<file path="config.mk">
export PLATFORM = asap7
export DESIGN_NAME = fifo_stream_reader
export DESIGN_NICKNAME = d
export VERILOG_FILES = /design/src/rtl/fifo_stream_reader.sv
export SDC_FILE = /design/constraint.sdc
export NUM_CORES = 1
export LEC_CHECK = 0
export BUFFER_PORTS_ARGS = -buffer_cell BUFx4_ASAP7_75t_R
export CORE_MARGIN = 1.5
export CORE_UTILIZATION = 55
export CORNER = WC
export CTS_CLUSTER_SIZE = 12
export DETAILED_ROUTE_END_ITERATION = 8
export GPL_ROUTABILITY_DRIVEN = 0
export PLACE_DENSITY = 0.87
export SLEW_MARGIN = 20
export SYNTH_ARGS = -nofsm -noshare
export SYNTH_HDL_FRONTEND = slang
export SYNTH_SLANG_ARGS = --single-unit
</file>
<file path="constraint.sdc">
# times in ps, capacitances in fF
create_clock -name clk -period 464 [get_ports clk]
set_input_delay 46.4 -clock clk [delete_from_list [all_inputs] [get_ports clk]]
set_output_delay 46.4 -clock clk [all_outputs]
set_load 5 [all_outputs]
</file>
<file path="src/rtl/fifo_stream_reader.sv">
// Read side of a synchronous FIFO turned into a valid/ready stream through a 2-entry skid buffer.
// Optional m_parity output (XOR of m_data) is built only when FIFO_STREAM_PARITY_EN is defined.
//
// state    | meaning
// ---------+-------------------------------------------
// ST_EMPTY | no word buffered, m_valid low
// ST_ONE   | one word buffered in head
// ST_TWO   | two words buffered, head is the oldest
module fifo_stream_reader #(
    parameter int DATA_WIDTH = 32,
    parameter int CNT_WIDTH  = 16
) (
    input  logic                  clk,
    input  logic                  rst,
    input  logic                  fifo_empty,
    output logic                  fifo_rd_en,
    input  logic [DATA_WIDTH-1:0] fifo_data,
    output logic                  m_valid,
    input  logic                  m_ready,
    output logic [DATA_WIDTH-1:0] m_data,
    output logic [CNT_WIDTH-1:0]  words_out
`ifdef FIFO_STREAM_PARITY_EN
    ,
    output logic                  m_parity
`endif
);

    typedef enum logic [1:0] {
        ST_EMPTY = 2'd0,
        ST_ONE   = 2'd1,
        ST_TWO   = 2'd2
    } occ_e;

    occ_e                  state_q, state_d;
    logic [DATA_WIDTH-1:0] head_q, head_d;
    logic [DATA_WIDTH-1:0] tail_q, tail_d;
    logic                  inflight_q, inflight_d;
    logic                  armed_q;
    logic [CNT_WIDTH-1:0]  count_q, count_d;

    logic                  xfer;
    logic                  capture;
    logic [1:0]            occ;
    logic [1:0]            pending;

    always_comb begin
        occ        = state_q;
        xfer       = (state_q != ST_EMPTY) && m_ready;
        capture    = inflight_q;
        // Slots committed once this cycle settles; a new read is only safe if one stays free.
        pending    = occ + {1'b0, inflight_q} - {1'b0, xfer};
        fifo_rd_en = armed_q && !fifo_empty && (pending < 2'd2);
        inflight_d = fifo_rd_en;
        count_d    = count_q + {{(CNT_WIDTH-1){1'b0}}, xfer};

        state_d = state_q;
        head_d  = head_q;
        tail_d  = tail_q;
        case (state_q)
            ST_EMPTY: begin
                if (capture) begin
                    head_d  = fifo_data;
                    state_d = ST_ONE;
                end
            end
            ST_ONE: begin
                case ({capture, xfer})
                    2'b11: head_d = fifo_data;
                    2'b10: begin
                        tail_d  = fifo_data;
                        state_d = ST_TWO;
                    end
                    2'b01: state_d = ST_EMPTY;
                    default: ;
                endcase
            end
            ST_TWO: begin
                if (xfer) begin
                    head_d = tail_q;
                    if (capture) begin
                        tail_d = fifo_data;
                    end else begin
                        state_d = ST_ONE;
                    end
                end
            end
            default: state_d = ST_EMPTY;
        endcase
    end

    always_ff @(posedge clk or posedge rst) begin
        if (rst) begin
            state_q    <= ST_EMPTY;
            head_q     <= '0;
            tail_q     <= '0;
            inflight_q <= 1'b0;
            armed_q    <= 1'b0;
            count_q    <= '0;
        end else begin
            state_q    <= state_d;
            head_q     <= head_d;
            tail_q     <= tail_d;
            inflight_q <= inflight_d;
            armed_q    <= 1'b1;
            count_q    <= count_d;
        end
    end

    assign m_valid   = (state_q != ST_EMPTY);
    assign m_data    = head_q;
    assign words_out = count_q;

`ifdef FIFO_STREAM_PARITY_EN
    assign m_parity = ^head_q;
`endif

endmodule

</file>
==> impl_metrics.json <==
{
  "cp-end-kind": "output pin",
  "setup_viol": 1,
  "preCtsSetupSlack_ps": 4.93,
  "clk_pin_slew_worst_paths_ps": 37,
  "powerDensity_nw_per_um2": 8070,
  "outcome": "finished, violations left",
  "core_um2": 120,
  "postSynthCellCount": 455,
  "cap_violations": 0,
  "cp_slowest_cell": "DFFASRHQNx1",
  "dp_cells": 682,
  "synth.avg_cell_area_um2": 0.149,
  "areaGrowthSynthToFinish_pct": 25.4,
  "layout.nets": 669,
  "ctsHtreeMaxLevel": 3,
  "crit_type": "flop to output pin",
  "synth.top_cell.area_share_pct": 47.0,
  "drc": 0,
  "drtAntennaViolNets": 0,
  "cp-startpoint": "occ[1]",
  "fp.dieW_um": 14.1,
  "antenna_cells": 0,
  "hpwl_um": 987,
  "p_leak_nw": 849,
  "overflow": 0,
  "endpoint": "fifo_rd_en",
  "cp_cell_sequence": "BUFx10 -> OR4x1 -> OA211x2 -> NOR3x1 -> BUFx6f",
  "hold_viol_final": 0,
  "rows": 40,
  "hp-class": "primary input to asynchronous set/reset pin",
  "peakVddDrop_v": 0.00471,
  "finClkSkew_ps": 6.30,
  "postSynth.asyncResetShare_pct": 100,
  "numCtsBuffers": 9,
  "slew_headroom_pct": 41.6,
  "fin_ws_ps": -25.1,
  "r2r_slack_ps": 0.1,
  "cts_root_buf": "BUFx4",
  "arrival_ps": 443,
  "insertion_delay_ps": 92,
  "ios": 86,
  "fin_crit_sh_pct": 105,
  "grt_max_degree": 54,
  "ys_seq_elements": 84,
  "cts_tree": "done",
  "grt_pass1_vias": 4675,
  "synth_cell_type_count": 23,
  "slew_viol_final": 0,
  "wire_per_inst_um": 2.13,
  "drtIter0Drc": 144,
  "ff2ff_path_depth": 8,
  "reg2reg_to": "tail_q[13]",
  "rsz0062_at_grt": "true",
  "max_stage_delay_ps": 120,
  "ys_warn_count": 1,
  "cts.sink_count": 84,
  "initial_core_util_pct": 56.6,
  "start_kind": "flop",
  "vias": 5102,
  "port_buffers": 85,
  "yosys.area.top_type": "DFFASRHQNx1",
  "tightestPinTransition_ps": 187,
  "drive_gt1_share_pct": 39.7,
  "worst-path-max-fanout": 4,
  "track_usage_pct": 9.19,
  "reg2reg_from": "occ[1]",
  "via_per_inst": 7.12,
  "required_ps": 418,
  "synth.area.top_cells": "DFFASRHQNx1 47%, AO211x2 11%, AO21x1 8.7%",
  "final_util_pct": 71.0,
  "fin_crit_ps": 489,
  "first_pass_iters": 4,
  "clockBufferDepth": 2,
  "die-area_um2": 199,
  "ys_seq_area_share_pct": 47.0,
  "wirelength_um": 1530,
  "violations": "setup timing",
  "synth_area_um2": 67.7,
  "synth_commonest_cells": "86 x INVx1, 84 x DFFASRHQNx1, 67 x AO21x1",
  "yosysMostFrequentCell": "INVx1",
  "ys.flop_type": "DFFASRHQNx1",
  "die_y_um": 14.1,
  "stdcell_count": 717,
  "grt_pass1_wl_um": 2360,
  "fmax_ghz": 2.04
}
[final cells by class]
| class | count | area (um2) |
|---|---|---|
| multi-input combinational | 245 | 29.1 |
| inverter | 86 | 3.83 |
| tap | 80 | 2.33 |
| fill | 568 | 34.7 |
| sequential | 84 | 31.8 |
| clock inverter | 1 | 0.0875 |
| clock buffer | 14 | 1.49 |
| tie | 85 | 3.72 |
| timing repair buffer | 122 | 12.5 |
[critical path, delay by kind of cell (launching register included)]
family | cells | cell delay, ps
AO/OA/AOI/OAI | 1 | 60
buffers and inverters | 2 | 86
AND/OR/NAND/NOR | 2 | 84
flip-flops | 1 | 120
[sequential cells by signal (all words and copies together), names as in the netlist]
name	cells
m_data	32
tail_q	32
capture	1
armed_q	1
occ	2
words_out	16
[kinds of logic after synthesis]
group	count (synthesis)	share of synthesized area [%]
compound gates	170	31.2
xor+xnor	13	3.19
buf+inv	125	9.97
flops	84	47.0
other cells	1	0.0646
simple gates	62	8.59
[placed cells by master, fill, tap and decap left out, types with 3 or more instances in the layout]
master / Yosys / layout
XNOR2x1: 5 / 5
OA211x2: 33 / 33
BUFx6f: 2 / 6
AO211x2: 32 / 32
OR3x1: 37 / 37
BUFx2: 37 / 23
XNOR2x2: 8 / 8
OA21x2: 34 / 34
BUFx4: 0 / 95
OR5x1: 5 / 5
INVx1: 86 / 83
NOR2x1: 4 / 4
OAI21x1: 3 / 3
AO21x1: 67 / 67
BUFx3: 0 / 4
OR4x1: 5 / 5
AND2x2: 3 / 3
DFFASRHQNx1: 84 / 84
TIEHIx1: 1 / 85
BUFx10: 0 / 4
[metrics by stage]
stage               total power [mW]  setup TNS, ps  instance area [um2]  hold slack (ps)
floorplan                      0.496              0                 71.4             38.4
global placement               0.576              0                 81.1             79.7
detailed placement             0.582              0                 81.1             79.5
CTS                            0.681          -25.1                 83.8            0.248
global route                   0.707          -82.3                 84.9             2.77
finish                         0.685          -25.1                 84.9             2.06
[routing by layer]
| layer | GRT usage, % | routed length (um) | up-vias |
|---|---|---|---|
| M1 | - | - | 1805 |
| M5 | 3.21 | 63 | 0 |
| M4 | 2.22 | 199 | 71 |
| M7 | 0 | 0 | - |
| M3 | 18.8 | 785 | 447 |
| M6 | 0 | 0 | 0 |
| M2 | 20.7 | 478 | 2779 |
[report_power, final]
group	total [mW]	internal [mW]	leakage, nW	switching, mW
combinational	0.311	0.142	614	0.168
sequential	0.276	0.251	209	0.0249
clock	0.0978	0.0444	25.7	0.0534
[worst min-delay path by stage]
stage | startpoint | endpoint | slack, ps | cells past startpoint
final | rst | words_out[14] | 2 | 2
after global routing | rst | words_out[15] | 3 | 2
after CTS | m_ready | occ[1] | 0.2 | 3
after detailed placement | fifo_empty | capture | 80 | 2
after global placement | fifo_empty | capture | 80 | 2
after floorplan | m_ready | occ[1] | 38 | 1
[repair_timing]
action                                  4_1_cts  5_1_grt
gates cloned                                  2        2
hold buffers                                  1        1
endpoints found under the setup margin        1       34
setup buffers                                 5        9
endpoints found under the hold margin         1        1
gates resized for setup                      19        7
pin swaps                                     1        2
No activity file was read; power rests on OpenSTA's default activity.
